--- src/rtl/alu_pkg.sv ---
// ---------------------------------------------------------------------------
// alu_pkg
// Shared definitions for the ALU multicycle units.
//   - shift_type_e : shift-type codes presented on the shift_type port
//   - state_e      : shift sequencer FSM encoding
//   - DEF_*        : default datapath / shift-amount / stage-counter widths
// ---------------------------------------------------------------------------
package alu_pkg;

  localparam int DEF_WIDTH   = 32;
  localparam int DEF_SHAMT_W = 5;
  // The stage counter must be able to hold SHAMT_W itself so that it never
  // wraps after the final SHIFT cycle.
  localparam int DEF_STAGE_W = $clog2(DEF_SHAMT_W + 1);

  typedef enum logic [1:0] {
    SHIFT_SLL     = 2'b00,
    SHIFT_SRA     = 2'b01,
    SHIFT_SRL     = 2'b10,
    SHIFT_ILLEGAL = 2'b11
  } shift_type_e;

  typedef enum logic [1:0] {
    IDLE  = 2'b00,
    SHIFT = 2'b01,
    DONE  = 2'b10
  } state_e;

endpackage : alu_pkg

--- src/rtl/shift_stage.sv ---
// ---------------------------------------------------------------------------
// shift_stage
// Combinational single-stage shifter: shifts acc by 2^stage in one direction,
// or passes acc through unchanged when enable=0 (or stage is out of range).
// Ports:
//   acc        in  WIDTH    value to shift
//   stage      in  STAGE_W  stage index; distance is 2^stage
//   shift_left in  1        1 = left (zero fill), 0 = right
//   arith      in  1        right shifts fill with acc[WIDTH-1] when set
//   enable     in  1        0 = pass acc through
//   result     out WIDTH    shifted value
// ---------------------------------------------------------------------------
module shift_stage
  import alu_pkg::*;
#(
  parameter int WIDTH   = DEF_WIDTH,
  parameter int SHAMT_W = DEF_SHAMT_W,
  parameter int STAGE_W = DEF_STAGE_W
) (
  input  logic [WIDTH-1:0]   acc,
  input  logic [STAGE_W-1:0] stage,
  input  logic               shift_left,
  input  logic               arith,
  input  logic               enable,
  output logic [WIDTH-1:0]   result
);

  // Fill bit for right shifts. For SRA the accumulator MSB is always the
  // original operand sign, since each stage re-fills with that same bit.
  logic fill;
  assign fill = arith & acc[WIDTH-1];

  logic [WIDTH-1:0] shl [SHAMT_W];
  logic [WIDTH-1:0] shr [SHAMT_W];

  // One fixed-distance left and right stage per power of two.
  generate
    for (genvar gi = 0; gi < SHAMT_W; gi++) begin : g_dist
      localparam int DIST = 1 << gi;
      assign shl[gi] = {acc[WIDTH-1-DIST:0], {DIST{1'b0}}};
      assign shr[gi] = {{DIST{fill}}, acc[WIDTH-1:DIST]};
    end
  endgenerate

  // Stage-select mux.
  always_comb begin
    result = acc;
    if (enable) begin
      for (int i = 0; i < SHAMT_W; i++) begin
        if (stage == STAGE_W'(i)) begin
          result = shift_left ? shl[i] : shr[i];
        end
      end
    end
  end

endmodule : shift_stage

--- src/rtl/shift_sequencer.sv ---
// ---------------------------------------------------------------------------
// shift_sequencer
// Multicycle barrel-shift controller. One request is resolved one shamt bit
// per cycle (LSB first), applying at most one power-of-two stage per cycle to
// an internal accumulator, and completion is reported with a one-cycle
// data_resultRDY pulse (plus data_exception for the illegal type).
// Ports:
//   clock           in  1        rising-edge clock
//   reset           in  1        asynchronous active-high reset
//   ctrl_shift      in  1        start request, sampled only in IDLE
//   shift_type      in  2        00=SLL 01=SRA 10=SRL 11=illegal
//   data_operand    in  WIDTH    value to shift, sampled with ctrl_shift
//   ctrl_shamt      in  SHAMT_W  shift amount, sampled with ctrl_shift
//   data_result     out WIDTH    result, held until the next completion
//   data_resultRDY  out 1        one-cycle completion pulse
//   data_exception  out 1        high with data_resultRDY for illegal type
//   busy            out 1        high whenever the FSM is not in IDLE
// ---------------------------------------------------------------------------
module shift_sequencer
  import alu_pkg::*;
#(
  parameter int WIDTH   = DEF_WIDTH,
  parameter int SHAMT_W = DEF_SHAMT_W
) (
  input  logic               clock,
  input  logic               reset,
  input  logic               ctrl_shift,
  input  logic [1:0]         shift_type,
  input  logic [WIDTH-1:0]   data_operand,
  input  logic [SHAMT_W-1:0] ctrl_shamt,
  output logic [WIDTH-1:0]   data_result,
  output logic               data_resultRDY,
  output logic               data_exception,
  output logic               busy
);

  localparam int STAGE_W = $clog2(SHAMT_W + 1);

  state_e             state_reg,  state_next;
  logic [WIDTH-1:0]   acc_reg,    acc_next;
  logic [SHAMT_W-1:0] rem_reg,    rem_next;
  logic [STAGE_W-1:0] stage_reg,  stage_next;
  shift_type_e        type_reg,   type_next;
  logic [WIDTH-1:0]   result_reg, result_next;
  logic               rdy_reg,    rdy_next;
  logic               exc_reg,    exc_next;

  logic [WIDTH-1:0]   stage_out;
  logic               stage_left;
  logic               stage_arith;

  assign stage_left  = (type_reg == SHIFT_SLL);
  assign stage_arith = (type_reg == SHIFT_SRA);

  shift_stage #(
    .WIDTH   (WIDTH),
    .SHAMT_W (SHAMT_W),
    .STAGE_W (STAGE_W)
  ) u_stage (
    .acc        (acc_reg),
    .stage      (stage_reg),
    .shift_left (stage_left),
    .arith      (stage_arith),
    .enable     (rem_reg[0]),
    .result     (stage_out)
  );

  // -------------------------------------------------------------------------
  // State register
  // -------------------------------------------------------------------------
  always_ff @(posedge clock or posedge reset) begin
    if (reset) begin
      state_reg  <= IDLE;
      acc_reg    <= '0;
      rem_reg    <= '0;
      stage_reg  <= '0;
      type_reg   <= SHIFT_SLL;
      result_reg <= '0;
      rdy_reg    <= 1'b0;
      exc_reg    <= 1'b0;
    end else begin
      state_reg  <= state_next;
      acc_reg    <= acc_next;
      rem_reg    <= rem_next;
      stage_reg  <= stage_next;
      type_reg   <= type_next;
      result_reg <= result_next;
      rdy_reg    <= rdy_next;
      exc_reg    <= exc_next;
    end
  end

  // -------------------------------------------------------------------------
  // Next-state and output logic
  // -------------------------------------------------------------------------
  always_comb begin
    state_next  = state_reg;
    acc_next    = acc_reg;
    rem_next    = rem_reg;
    stage_next  = stage_reg;
    type_next   = type_reg;
    result_next = result_reg;

    case (state_reg)
      IDLE: begin
        if (ctrl_shift) begin
          acc_next   = data_operand;
          rem_next   = ctrl_shamt;
          type_next  = shift_type_e'(shift_type);
          stage_next = '0;
          // Illegal type skips straight to completion with the operand.
          state_next = (shift_type_e'(shift_type) == SHIFT_ILLEGAL) ? DONE : SHIFT;
        end
      end

      SHIFT: begin
        acc_next   = stage_out;
        rem_next   = rem_reg >> 1;
        stage_next = stage_reg + STAGE_W'(1);
        // Stop as soon as no set bits remain; a zero shamt still spends one
        // SHIFT cycle, which fixes the minimum latency at two.
        if (rem_next == '0) begin
          state_next = DONE;
        end
      end

      DONE: begin
        state_next = IDLE;
      end

      default: begin
        state_next = IDLE;
      end
    endcase

    // Outputs are registered so they appear during the DONE cycle itself;
    // capture the final accumulator on the edge that enters DONE.
    if (state_next == DONE && state_reg != DONE) begin
      result_next = acc_next;
    end
    rdy_next = (state_next == DONE);
    exc_next = (state_next == DONE) && (type_next == SHIFT_ILLEGAL);
  end

  assign data_result    = result_reg;
  assign data_resultRDY = rdy_reg;
  assign data_exception = exc_reg;
  assign busy           = (state_reg != IDLE);

endmodule : shift_sequencer

--- config.mk ---
export PLATFORM = asap7
export DESIGN_NAME = shift_sequencer
export DESIGN_NICKNAME = d
export VERILOG_FILES = /design/src/rtl/alu_pkg.sv /design/src/rtl/shift_stage.sv /design/src/rtl/shift_sequencer.sv
export SDC_FILE = /design/constraint.sdc
export NUM_CORES = 1
export LEC_CHECK = 0
export BUFFER_PORTS_ARGS = -buffer_cell BUFx2_ASAP7_75t_R
export CAP_MARGIN = 20
export CORE_MARGIN = 1
export CORE_UTILIZATION = 40
export CORNER = BC
export CTS_BUF_LIST = BUFx2_ASAP7_75t_R BUFx4_ASAP7_75t_R BUFx8_ASAP7_75t_R
export DETAILED_ROUTE_END_ITERATION = 10
export GPL_ROUTABILITY_DRIVEN = 0
export PLACE_DENSITY_LB_ADDON = 0.05
export RECOVER_POWER = 100
export SYNTH_ARGS = -nofsm -noshare
export SYNTH_HDL_FRONTEND = slang
export SYNTH_SLANG_ARGS = --single-unit
--- constraint.sdc ---
# times in ps, capacitances in fF
create_clock -name clock -period 191 [get_ports clock]
set_input_delay 19.1 -clock clock [delete_from_list [all_inputs] [get_ports clock]]
set_output_delay 19.1 -clock clock [all_outputs]
set_load 3 [all_outputs]
==> reports/results.tsv, run 1 <==
stage	metric	value	unit
finish	Nets	1231	
place	post-DP HPWL	2700	um
finish	most frequent cells in the layout	172 x BUFx3, 127 x AO21x1, 116 x BUFx2	
power	Clock power frac	4.6	%
routing	DRC	0	
routing	Routed WL	3730	um
timing	fin. max-slew vios	0	
timing	Slew HR	7.99	%
worst_setup_path	Setup crit start	type_reg[0]	
routing	M3 Wirelength	1780	um
global_routing	first-pass GRT wire length	5460	um
worst_setup_path	Worst R2R Start	type_reg[0]	
synthesis	sequential area share after synthesis	27.8	%
floorplanning	Initial Util	40.8	%
timing	final setup vio count	65	
worst_setup_path	WS Path Type	reg2reg	
finish	sequential cell area	29.2	um^2
synthesis	cell count after synthesis	849	
routing	via count	10600	
finish	antenna cells	0	
global_routing	largest net degree at the start of global routing	78	
floorplanning	full die area	331	um^2
synthesis	Synth async-reset ratio	100	%
cts	CTS Root Cell	BUFx4	
finish	area occupied by multi-input gates	67.1	um^2
routing	WL/cell	2.84	um
power	Reg power frac	15.2	%
place	Post-Place Cells	1221	
global_routing	number of global-route vias before repair	9586	
floorplanning	Die Height	18.2	um
power	Leak Pwr	82.9	nW
routing	drt pass-1 iters	4	
floorplanning	I/O pin cnt	77	
finish	Layout Cells excl Fill	1312	
timing	Fmax	4.31	GHz
synthesis	ys flop type	DFFASRHQNx1	
power	Psw	0.00402	W
synthesis	Yosys reg bits	77	
synthesis	post-synthesis cell area	105	um^2
power	P_int	0.00506	W
timing	Fin. Hold Viols	0	
floorplanning	row cnt	59	
run_status	status	finished with violations	
worst_setup_path	CP peak stage delay	45	ps
global_routing	gr ovfl total	0	
routing	1st-iter DRT viols	359	
run_status	failing checks	negative setup slack	
finish	Design Area, Final	140	um^2
worst_setup_path	FF-to-FF setup slack	-41	ps
worst_setup_path	Startpoint Class	register	
worst_setup_path	CP required	228	ps
timing	worst setup margin	-41.1	ps
power	worst vdd ir	16100	uV
synthesis	Netlist cell types	36	
worst_setup_path	Crit. End Element	register	
worst_setup_path	crit-path cells	BUFx3 > BUFx12f > AND3x4 > OR3x1 > OA21x2 > AO221x1 > OA211x2 > AOI21x1	
worst_setup_path	Max stage delay cell, worst path	DFFASRHQNx1	
timing	Worst Tran Pin Value	294	ps
run	maxcap violations	0	
hold_path	hold crit path type	in2reg	
routing	antenna viol nets, final	0	
finish	FILL cells	1449	
floorplanning	total core area	257	um^2
finish	share of layout cells above drive strength 1	50.5	%
timing	RSZ-0062 raised after global routing	true	
routing	routed wl M4	492	um
cts	H-Tree Depth	3	
floorplanning	Die Span X	18.2	um
finish	most common cell after layout, fill and taps aside	BUFx3	
cts	clk sinks	77	
power	combinational fraction of design power	80.2	%
cts	Worst-Skew Late Latency	53	ps
power	power per cell area	64800	nW/um^2
cts	Bufs on Longest Clock Path	2	
cts	CTS tree	built	
synthesis	number of warnings issued by yosys	1	
place	IO buf count	76	
global_routing	global-route usage over all layers	13.5	%
worst_setup_path	CP arrival	269	ps
timing	skew final	5.39	ps
worst_setup_path	CP max FO	24	
worst_setup_path	crit path buf inv count	2	
worst_setup_path	Top delay family on crit path	compound AO/OA/AOI/OAI gates	
power	switching portion of total power	44.3	%
hold_path	hold_sp	data_operand[0]	
routing	M2 WL	1320	um
finish	area grow syn2layout	33.4	%
routing	vias per inst	8.10	
synthesis	Syn Area/Cell	0.124	um^2
timing	fin crit share	122	%
place	post-place instance area	130	um^2
cts	CTS Buf Count	9	
timing	Tmin final	232	ps
cts	clock-pin slew on the worst setup and hold paths	26	ps
power	total power	0.00908	W
power groups by stage:
| stage | Combinational (W) | Sequential [W] | Clock [W] |
|---|---|---|---|
| 2_1_floorplan | 0.00515 | 0.00127 | 0 |
| 3_3_place_gp | 0.00670 | 0.00139 | 0 |
| 3_5_place_dp | 0.00674 | 0.00139 | 0 |
| 4_1_cts | 0.00712 | 0.00136 | 0.000419 |
| 5_1_grt | 0.00749 | 0.00139 | 0.000436 |
| 6_report | 0.00729 | 0.00138 | 0.000418 |
cells by family after synthesis:
logic type / after synthesis / synth area share, %
buffers and inverters: 161 / 9.88
and+or+nand+nor: 197 / 17.0
other: 1 / 0.0417
DFF: 77 / 27.8
AOI/OAI and AO/OA: 413 / 45.3
worst min-delay path: stages:
cell and delay (ps):
BUFx2 11, BUFx2 13, BUFx2 13, AOI22x1 7, OAI21x1 7
final timing paths:
kind,to,cells after the start
min in group asynchronous,data_result[17],5
hold / removal,acc_reg[0],5
max in group asynchronous,acc_reg[18],5
setup / recovery,acc_reg[4],8
setup reg to reg,acc_reg[4],8
hold reg to reg,data_result[12],2
cell type report:
cell class                      count  share of cell area [%]
Tie cell                           77                    2.40
Clock buffer                       10                   0.781
Tap cell                          118                    2.46
Clock inverter                      6                   0.385
Timing Repair Buffer              344                    23.0
Multi-Input combinational cell    613                    47.9
Inverter                           67                    2.23
Sequential cell                    77                    20.8
repair_timing:
item	CTS	global route
endpoints found under the setup margin	68	72
cloned	5	1
gates resized for setup	30	22
setup buffers	27	6
hold endpoints to repair	77	3
hold buffers	36	1
pin swaps	12	17
synthesized netlist by cell type, types with 11 or more instances:
| library cell | instances | share of area, % |
|---|---|---|
| AO21x1 | 127 | 11 |
| OA21x2 | 79 | 7.7 |
| DFFASRHQNx1 | 77 | 28 |
| BUFx2 | 76 | 5.3 |
| INVx1 | 65 | 2.7 |
| AND3x1 | 56 | 4.7 |
| OA211x2 | 55 | 6.1 |
| NAND2x1 | 40 | 3.3 |
| AOI21x1 | 36 | 4.0 |
| OR3x1 | 30 | 2.5 |
| AND2x2 | 26 | 2.2 |
| AO221x1 | 24 | 3.3 |
| OA22x2 | 24 | 3.3 |
| NOR2x1 | 16 | 1.3 |
| BUFx3 | 13 | 1.1 |
| OAI21x1 | 12 | 1.3 |
| AO22x1 | 11 | 1.4 |
metrics by stage:
stage | TNS (ps) | hold WS, ps | util, % | setup slack [ps]
after floorplan | -679 | 20.6 | - | -26.9
after detailed placement | -1638 | 35.3 | 50.5 | -37.3
after global routing | -1931 | 0.161 | 54.5 | -38.0
after global placement | -1504 | 34.7 | 50.5 | -34.1
after CTS | -1353 | 0.119 | 53.9 | -28.6
final | -1707 | 0.911 | 54.5 | -41.1
routing by layer:
| layer | up-vias | GRT usage [%] | share of wire [%] |
|---|---|---|---|
| M4 | 122 | 3.84 | 13 |
| M2 | 5854 | 31.6 | 35 |
| M3 | 929 | 27.1 | 48 |
| M6 | 2 | 0 | 0 |
| M7 | - | 0 | 0.027 |
| M1 | 3722 | - | - |
| M5 | 2 | 3.40 | 3.6 |
(Power assumes the default switching activity.)
==> run 2, diff against run 1 <==
--- a/config.mk
+++ b/config.mk
@@ -5,13 +5,13 @@
 export SDC_FILE = /design/constraint.sdc
 export NUM_CORES = 1
 export LEC_CHECK = 0
-export BUFFER_PORTS_ARGS = -buffer_cell BUFx2_ASAP7_75t_R
 export CAP_MARGIN = 20
 export CORE_MARGIN = 1
 export CORE_UTILIZATION = 40
 export CORNER = BC
 export CTS_BUF_LIST = BUFx2_ASAP7_75t_R BUFx4_ASAP7_75t_R BUFx8_ASAP7_75t_R
 export DETAILED_ROUTE_END_ITERATION = 10
+export DONT_BUFFER_PORTS = 1
 export GPL_ROUTABILITY_DRIVEN = 0
 export PLACE_DENSITY_LB_ADDON = 0.05
 export RECOVER_POWER = 100
==> run 2 against run 1 <==
- the flow still finishes with violations (negative setup slack)
- cell area is 2.2% lower
- via count down 1.7%
- die area did not move
- flip-flop and latch count is the same
- critical path type unchanged
- critical endpoint is now acc_reg[23]
- largest cell class unchanged
- highest routed layer is now M5
==> reports/results.tsv, run 2 (same netlist as run 1, synthesis figures left out) <==
stage	metric	value	unit	change
run_status	status	finished with violations		unchanged
run_status	failing checks	negative setup slack		unchanged
place	Post-Place Cells	1150		was 1221
cts	clock-pin slew on the worst setup and hold paths	23	ps	was 26 ps
routing	1st-iter DRT viols	346		was 359
worst_setup_path	CP max FO	20		was 24
global_routing	gr ovfl total	0		unchanged
timing	final setup vio count	65		unchanged
finish	FILL cells	1473		was 1449
hold_path	hold path endpoint	acc_reg[3]		was acc_reg[0]
worst_setup_path	FF-to-FF setup slack	-36	ps	was -41 ps
place	post-DP HPWL	2810	um	was 2700 um
finish	antenna cells	0		unchanged
run	maxcap violations	0		unchanged
routing	via count	10500		was 10600
finish	most frequent cells in the layout	153 x BUFx3, 127 x AO21x1, 89 x BUFx2		was 172 x BUFx3, 127 x AO21x1, 116 x BUFx2
routing	drt pass-1 iters	5		was 4
worst_setup_path	Max stage delay cell, worst path	DFFASRHQNx1		unchanged
finish	most common cell after layout, fill and taps aside	BUFx3		unchanged
hold_path	hold crit path type	in2reg		unchanged
global_routing	number of global-route vias before repair	9246		was 9586
cts	CTS Buf Count	9		unchanged
timing	Worst Tran Pin Value	83.4	ps	was 294 ps
routing	Routed WL	3860	um	was 3730 um
timing	Fmax	4.41	GHz	was 4.31 GHz
routing	M2 WL	1350	um	was 1320 um
global_routing	global-route usage over all layers	13.8	%	was 13.5%
power	worst vdd ir	17200	uV	was 16100 uV
power	total power	0.00894	W	was 0.00908 W
floorplanning	Die Height	18.2	um	unchanged
floorplanning	total core area	257	um^2	unchanged
cts	Bufs on Longest Clock Path	2		unchanged
timing	skew final	4.82	ps	was 5.39 ps
routing	antenna viol nets, final	0		unchanged
finish	area grow syn2layout	30.5	%	was 33.4%
cts	clk sinks	77		unchanged
worst_setup_path	crit-path cells	BUFx6f > INVx6 > OR3x1 > BUFx6f > OA31x2 > AO221x1 > OA211x2 > AOI21x1		was BUFx3 > BUFx12f > AND3x4 > OR3x1 > OA21x2 > AO221x1 > OA211x2 > AOI21x1
floorplanning	Die Span X	18.2	um	unchanged
global_routing	largest net degree at the start of global routing	38		was 78
floorplanning	Initial Util	40.8	%	unchanged
timing	Fin. Hold Viols	0		unchanged
timing	worst setup margin	-35.6	ps	was -41.1 ps
worst_setup_path	Crit. End Element	register		unchanged
timing	fin crit share	119	%	was 122%
timing	Slew HR	73.9	%	was 7.99%
routing	vias per inst	8.23		was 8.10
worst_setup_path	CP required	227	ps	was 228 ps
cts	CTS tree	built		unchanged
timing	WHS	2.31	ps	was 0.911 ps
routing	M3 Wirelength	1900	um	was 1780 um
finish	Final Util	53.3	%	was 54.5%
worst_setup_path	crit path buf inv count	3		was 2
floorplanning	row cnt	59		unchanged
floorplanning	I/O pin cnt	77		unchanged
worst_setup_path	WS Path Type	reg2reg		unchanged
cts	H-Tree Depth	3		unchanged
hold_path	hold path cells	3		was 5
finish	Layout Cells excl Fill	1271		was 1312
finish	Nets	1190		was 1231
timing	Tmin final	227	ps	was 232 ps
worst_setup_path	Top delay family on crit path	compound AO/OA/AOI/OAI gates		unchanged
worst_setup_path	Startpoint Class	register		unchanged
worst_setup_path	Reg2Reg Depth	8		unchanged
routing	WL/cell	3.04	um	was 2.84 um
worst_setup_path	CP peak stage delay	45	ps	about the same
routing	routed wl M4	501	um	was 492 um
timing	RSZ-0062 raised after global routing	true		unchanged
worst_setup_path	RR Endpoint	acc_reg[23]		was acc_reg[4]
cts	CTS Root Cell	BUFx4		unchanged
finish	share of layout cells above drive strength 1	48.7	%	was 50.5%
worst_setup_path	Worst path depth	8		unchanged
floorplanning	full die area	331	um^2	unchanged
power	Leak Pwr	81.5	nW	was 82.9 nW
timing	fin. max-slew vios	0		unchanged
timing	setup_tns	-1645	ps	was -1707 ps
place	IO buf count	0		was 76
worst_setup_path	Crit path top cell by count	BUFx6f		
global_routing	first-pass GRT wire length	5500	um	was 5460 um
power	power per cell area	65300	nW/um^2	was 64800 nW/um^2
worst_setup_path	CP arrival	263	ps	was 269 ps
routing	DRC	0		unchanged
cts	Worst-Skew Late Latency	51	ps	was 53 ps
worst_setup_path	Worst R2R Start	stage_reg[2]		was type_reg[0]
hold_path	hold_sp	data_operand[3]		was data_operand[0]
[run 2: changes by cell type in the layout (fill, tap and decap cells not counted), moves of 3 or more]
cell    change
BUFx6f      +8
AND2x4      -3
BUFx2      -27
BUFx3      -19
[run 2: worst max-delay path by stage]
stage                                 end  slack (ps)         start
final                         acc_reg[23]         -36  stage_reg[2]
after detailed placement  data_result[17]         -26   type_reg[0]
after global placement    data_result[17]         -26   type_reg[0]
after floorplan            data_result[1]         -27   type_reg[0]
after CTS                  data_result[1]         -27  stage_reg[0]
after global routing       data_result[1]         -38  stage_reg[0]
[run 2: per-layer routing]
metal  GRT usage [%]  vias to the layer above  share of wire [%]
M5              2.63                        0                2.6
M1                 -                     3637                  -
M4              4.03                      102                 13
M2              31.9                     5771                 35
M3              28.4                      945                 49
M6                 0                        0                  0
M7                 0                        -                  0
[run 2: what timing repair did]
item | CTS | global route
hold buffers | 79 | 0
hold endpoints to repair | 78 | 0
setup endpoints to repair | 65 | 69
pin swaps | 2 | 22
setup buffers | 11 | 8
resized for setup | 39 | 26
gates cloned | 5 | 2
[run 2: cell type report]
type / instances / area [um^2] / area share (%)
sequential: 77 / 29.2 / 21.3
tie: 77 / 3.37 / 2.46
multi-input combinational: 611 / 66.7 / 48.7
inverter: 67 / 3.12 / 2.28
timing repair buffer: 305 / 29.7 / 21.7
clock buffer: 9 / 0.919 / 0.670
clock inverter: 7 / 0.583 / 0.426
tap: 118 / 3.44 / 2.51
[run 2: power by group]
| part | switching (W) | internal (W) | total (W) |
|---|---|---|---|
| clock | 0.000256 | 0.000136 | 0.000392 |
| sequential | 0.000314 | 0.00106 | 0.00138 |
| combinational | 0.00345 | 0.00373 | 0.00718 |
[run 2: per-stage QoR]
step	worst slack, ps	cell area [um^2]
after global routing	-38.1	137
final	-35.6	137
after CTS	-27.4	135
after detailed placement	-26.4	125
after global placement	-26.0	125
after floorplan	-26.9	110
[run 2: worst min-delay path, cell delays in order]
cell and delay, ps:
BUFx2 11, AO22x1 19, OA21x2 18
==> run 3, diff against run 2 <==
--- a/config.mk
+++ b/config.mk
@@ -10,6 +10,7 @@
 export CORE_UTILIZATION = 40
 export CORNER = BC
 export CTS_BUF_LIST = BUFx2_ASAP7_75t_R BUFx4_ASAP7_75t_R BUFx8_ASAP7_75t_R
+export CTS_CLUSTER_DIAMETER = 50
 export DETAILED_ROUTE_END_ITERATION = 10
 export DONT_BUFFER_PORTS = 1
 export GPL_ROUTABILITY_DRIVEN = 0
@@ -17,4 +18,6 @@
 export RECOVER_POWER = 100
 export SYNTH_ARGS = -nofsm -noshare
 export SYNTH_HDL_FRONTEND = slang
+export SYNTH_HIERARCHICAL = 1
+export SYNTH_MINIMUM_KEEP_SIZE = 0
 export SYNTH_SLANG_ARGS = --single-unit
==> run 3 against run 2 <==
- the flow still finishes with violations (negative setup slack)
- clock skew is 0.41 ps lower
- combinational power is 6.7% higher
- clock power grew 8.4%
- routed wire length shrank 2.2%
- sequential share of layout area fell by 0.86 points
- non-clock buffer count rose by 11
- worst hold slack better by 1.3 ps
- global-route usage down 0.99 points
- total power increased by 5.1%
- register-to-register slack lost 27 ps
- first-iteration DRC count is 24% lower
- sequential power shrank 5%
==> reports/results.tsv, run 3 <==
stage	metric	value	unit	change
floorplanning	full die area	339	um^2	was 331 um^2
finish	most common cell after layout, fill and taps aside	BUFx3		unchanged
worst_setup_path	CP arrival	301	ps	was 263 ps
synthesis	commonest cells in the netlist	157 x INVx1, 123 x AO21x1, 77 x DFFASRHQNx1		was 127 x AO21x1, 79 x OA21x2, 77 x DFFASRHQNx1
routing	via count	10700		was 10500
timing	fin. max-slew vios	0		unchanged
cts	clock-pin slew on the worst setup and hold paths	23	ps	about the same
synthesis	area leader, netlist	DFFASRHQNx1		unchanged
timing	final setup vio count	64		was 65
worst_setup_path	FF-to-FF setup slack	-62	ps	was -36 ps
timing	Fmax	3.95	GHz	was 4.41 GHz
global_routing	number of global-route vias before repair	9414		was 9246
run	maxcap violations	0		unchanged
finish	antenna cells	0		unchanged
power	worst vdd ir	19400	uV	was 17200 uV
worst_setup_path	Crit. End Element	register		unchanged
synthesis	cell count after synthesis	935		was 849
synthesis	number of warnings issued by yosys	33		was 1
timing	Fin. Hold Viols	0		unchanged
place	post-DP HPWL	2680	um	was 2810 um
worst_setup_path	Reg2Reg Depth	10		was 8
cts	Bufs on Longest Clock Path	2		unchanged
timing	Tmin final	253	ps	was 227 ps
timing	RSZ-0062 raised after global routing	true		unchanged
global_routing	global-route usage over all layers	12.8	%	was 13.8%
finish	FILL cells	1520		was 1473
routing	drt pass-1 iters	4		was 5
floorplanning	Die Height	18.4	um	was 18.2 um
synthesis	Area contributors post-synth	DFFASRHQNx1 27%, AO21x1 10%, INVx1 6.4%		was DFFASRHQNx1 28%, AO21x1 11%, OA21x2 7.7%
routing	DRC	0		unchanged
routing	Routed WL	3770	um	was 3860 um
worst_setup_path	RR Endpoint	data_result[9]		was acc_reg[23]
worst_setup_path	CP required	239	ps	was 227 ps
synthesis	most instantiated library cell after synthesis	INVx1		was AO21x1
finish	share of layout cells above drive strength 1	44.9	%	was 48.7%
worst_setup_path	crit-path cells	AND2x4 > BUFx4f > AND2x2 > AO21x1 > AO21x1 > OR3x1 > AO32x1 > INVx1 > AOI211x1 > AO21x2		was BUFx6f > INVx6 > OR3x1 > BUFx6f > OA31x2 > AO221x1 > OA211x2 > AOI21x1
cts	CTS Buf Count	9		unchanged
worst_setup_path	Setup crit start	type_reg[1]		was stage_reg[2]
worst_setup_path	Worst Setup EP	data_result[9]		was acc_reg[23]
timing	fin crit share	133	%	was 119%
worst_setup_path	Max stage delay cell, worst path	DFFASRHQNx1		unchanged
timing	Worst Tran Pin Value	98.4	ps	was 83.4 ps
timing	Slew HR	69.2	%	was 73.9%
synthesis	Synth async-reset ratio	100	%	unchanged
timing	worst setup margin	-62.2	ps	was -35.6 ps
place	Place WS	-62.2	ps	was -26.4 ps
global_routing	first-pass GRT wire length	5440	um	was 5500 um
timing	setup_tns	-3066	ps	was -1645 ps
worst_setup_path	Worst R2R Start	type_reg[1]		was stage_reg[2]
worst_setup_path	Startpoint Class	register		unchanged
floorplanning	I/O pin cnt	77		unchanged
power	Leak Pwr	84.1	nW	was 81.5 nW
worst_setup_path	CP peak stage delay	48	ps	was 45 ps
cts	clk sinks	77		unchanged
place	IO buf count	0		unchanged
synthesis	sequential area share after synthesis	27.1	%	was 27.8%
hold_path	hold crit path type	in2reg		unchanged
timing	WHS	3.61	ps	was 2.31 ps
floorplanning	Initial Util	40.6	%	was 40.8%
routing	vias per inst	7.72		was 8.23
worst_setup_path	WS Path Type	reg2reg		unchanged
floorplanning	total core area	265	um^2	was 257 um^2
synthesis	Netlist cell types	40		was 36
run_status	failing checks	negative setup slack		unchanged
routing	1st-iter DRT viols	263		was 346
cts	CTS Root Cell	BUFx4		unchanged
synthesis	top-area cell type share of the netlist area	27.1	%	was 27.8%
finish	Nets	1301		was 1190
cts	CTS tree	built		unchanged
floorplanning	Die Span X	18.4	um	was 18.2 um
cts	H-Tree Depth	3		unchanged
run_status	status	finished with violations		unchanged
finish	most frequent cells in the layout	151 x BUFx3, 139 x INVx1, 122 x AO21x1		was 153 x BUFx3, 127 x AO21x1, 89 x BUFx2
power	total power	0.00940	W	was 0.00894 W
routing	WL/cell	2.73	um	was 3.04 um
synthesis	post-synthesis cell area	108	um^2	was 105 um^2
timing	skew final	4.42	ps	was 4.82 ps
synthesis	Syn Area/Cell	0.115	um^2	was 0.124 um^2
finish	area grow syn2layout	32.5	%	was 30.5%
worst_setup_path	CP max FO	15		was 20
floorplanning	row cnt	60		was 59
synthesis	ys flop type	DFFASRHQNx1		unchanged
synthesis	Yosys reg bits	77		unchanged
worst_setup_path	Crit path top cell by count	AO21x1		was BUFx6f
global_routing	largest net degree at the start of global routing	62		was 38
cts	Worst-Skew Late Latency	51	ps	about the same
routing	antenna viol nets, final	0		unchanged
power	power per cell area	65800	nW/um^2	was 65300 nW/um^2
global_routing	gr ovfl total	0		unchanged
-- run 3: changes by cell type in the layout (fill, tap and decap cells not counted), sizes merged, moves of 12 or more --
cell | previous run | this run
AND2 | 27 | 62
AO21 | 127 | 143
AO32 | 8 | 39
AOI21 | 36 | 14
AOI211 | 8 | 31
INV | 74 | 164
NAND2 | 44 | 29
NOR2 | 17 | 44
OA21 | 79 | 39
OA211 | 55 | 43
OA22 | 24 | 2
-- run 3: cell type report --
cell class                      count  area (um^2)  share of cell area (%)
Clock inverter                      7         1.11                   0.776
Timing Repair Buffer              316         30.9                    21.6
Tie cell                           77         3.37                    2.36
Multi-Input combinational cell    619         66.4                    46.5
Clock buffer                        9        0.919                   0.643
Inverter                          159         7.35                    5.15
Tap cell                          120         3.50                    2.45
Sequential cell                    77         29.2                    20.4
-- run 3: worst max-delay path: cells and delay by family (launching register included) --
kind | cells | cell delay, ps
flops | 1 | 48
buf+inv | 2 | 31
simple gates | 3 | 71
compound gates | 5 | 96
-- run 3: layer usage --
layer / routed length (um) / up-vias / track usage (%)
M7: 0 / - / 0
M6: 0 / 0 / 0
M5: 124 / 0 / 3.15
M4: 422 / 104 / 3.16
M3: 1750 / 853 / 24.9
M2: 1470 / 5875 / 31.5
M1: - / 3859 / -
-- run 3: report_power, final --
part / internal, W / switching (W) / leakage (nW)
clock network: 0.000142 / 0.000282 / 1.22
logic: 0.00395 / 0.00372 / 73.8
registers: 0.00108 / 0.000228 / 9.07
-- run 3: cell families (layout without fill, tap and decap cells) --
group / after synthesis / after routing / synth area share (%)
buffers and inverters: 241 / 491 / 13.2
DFF: 77 / 77 / 27.1
and+or+nand+nor: 254 / 257 / 21.4
other: 1 / 77 / 0.0406
AOI/OAI and AO/OA: 361 / 361 / 38.1
xor gates and xnor gates: 1 / 1 / 0.149
-- run 3: through the flow --
step,area [um^2],std cells,util (%)
CTS,141,1370,53.2
detailed placement,128,1247,48.3
global placement,128,1247,48.3
global route,143,1384,53.9
finish,143,1384,53.9
floorplan,113,1011,-
-- run 3: worst min-delay path by stage --
stage | start | endpoint | cells after the start
6_report | ctrl_shift | acc_reg[28] | 4
5_1_grt | ctrl_shift | acc_reg[28] | 4
4_1_cts | ctrl_shift | acc_reg[29] | 4
3_5_place_dp | ctrl_shamt[4] | rem_reg[4] | 1
3_3_place_gp | ctrl_shamt[4] | rem_reg[4] | 1
2_1_floorplan | ctrl_shamt[4] | rem_reg[4] | 1
-- run 3: what timing repair did --
action	in CTS	in global routing
hold endpoints to repair	87	0
setup endpoints to repair	66	66
gates cloned	4	4
setup buffers	17	10
pin swaps	12	10
gates resized for setup	69	26
hold buffers	86	0
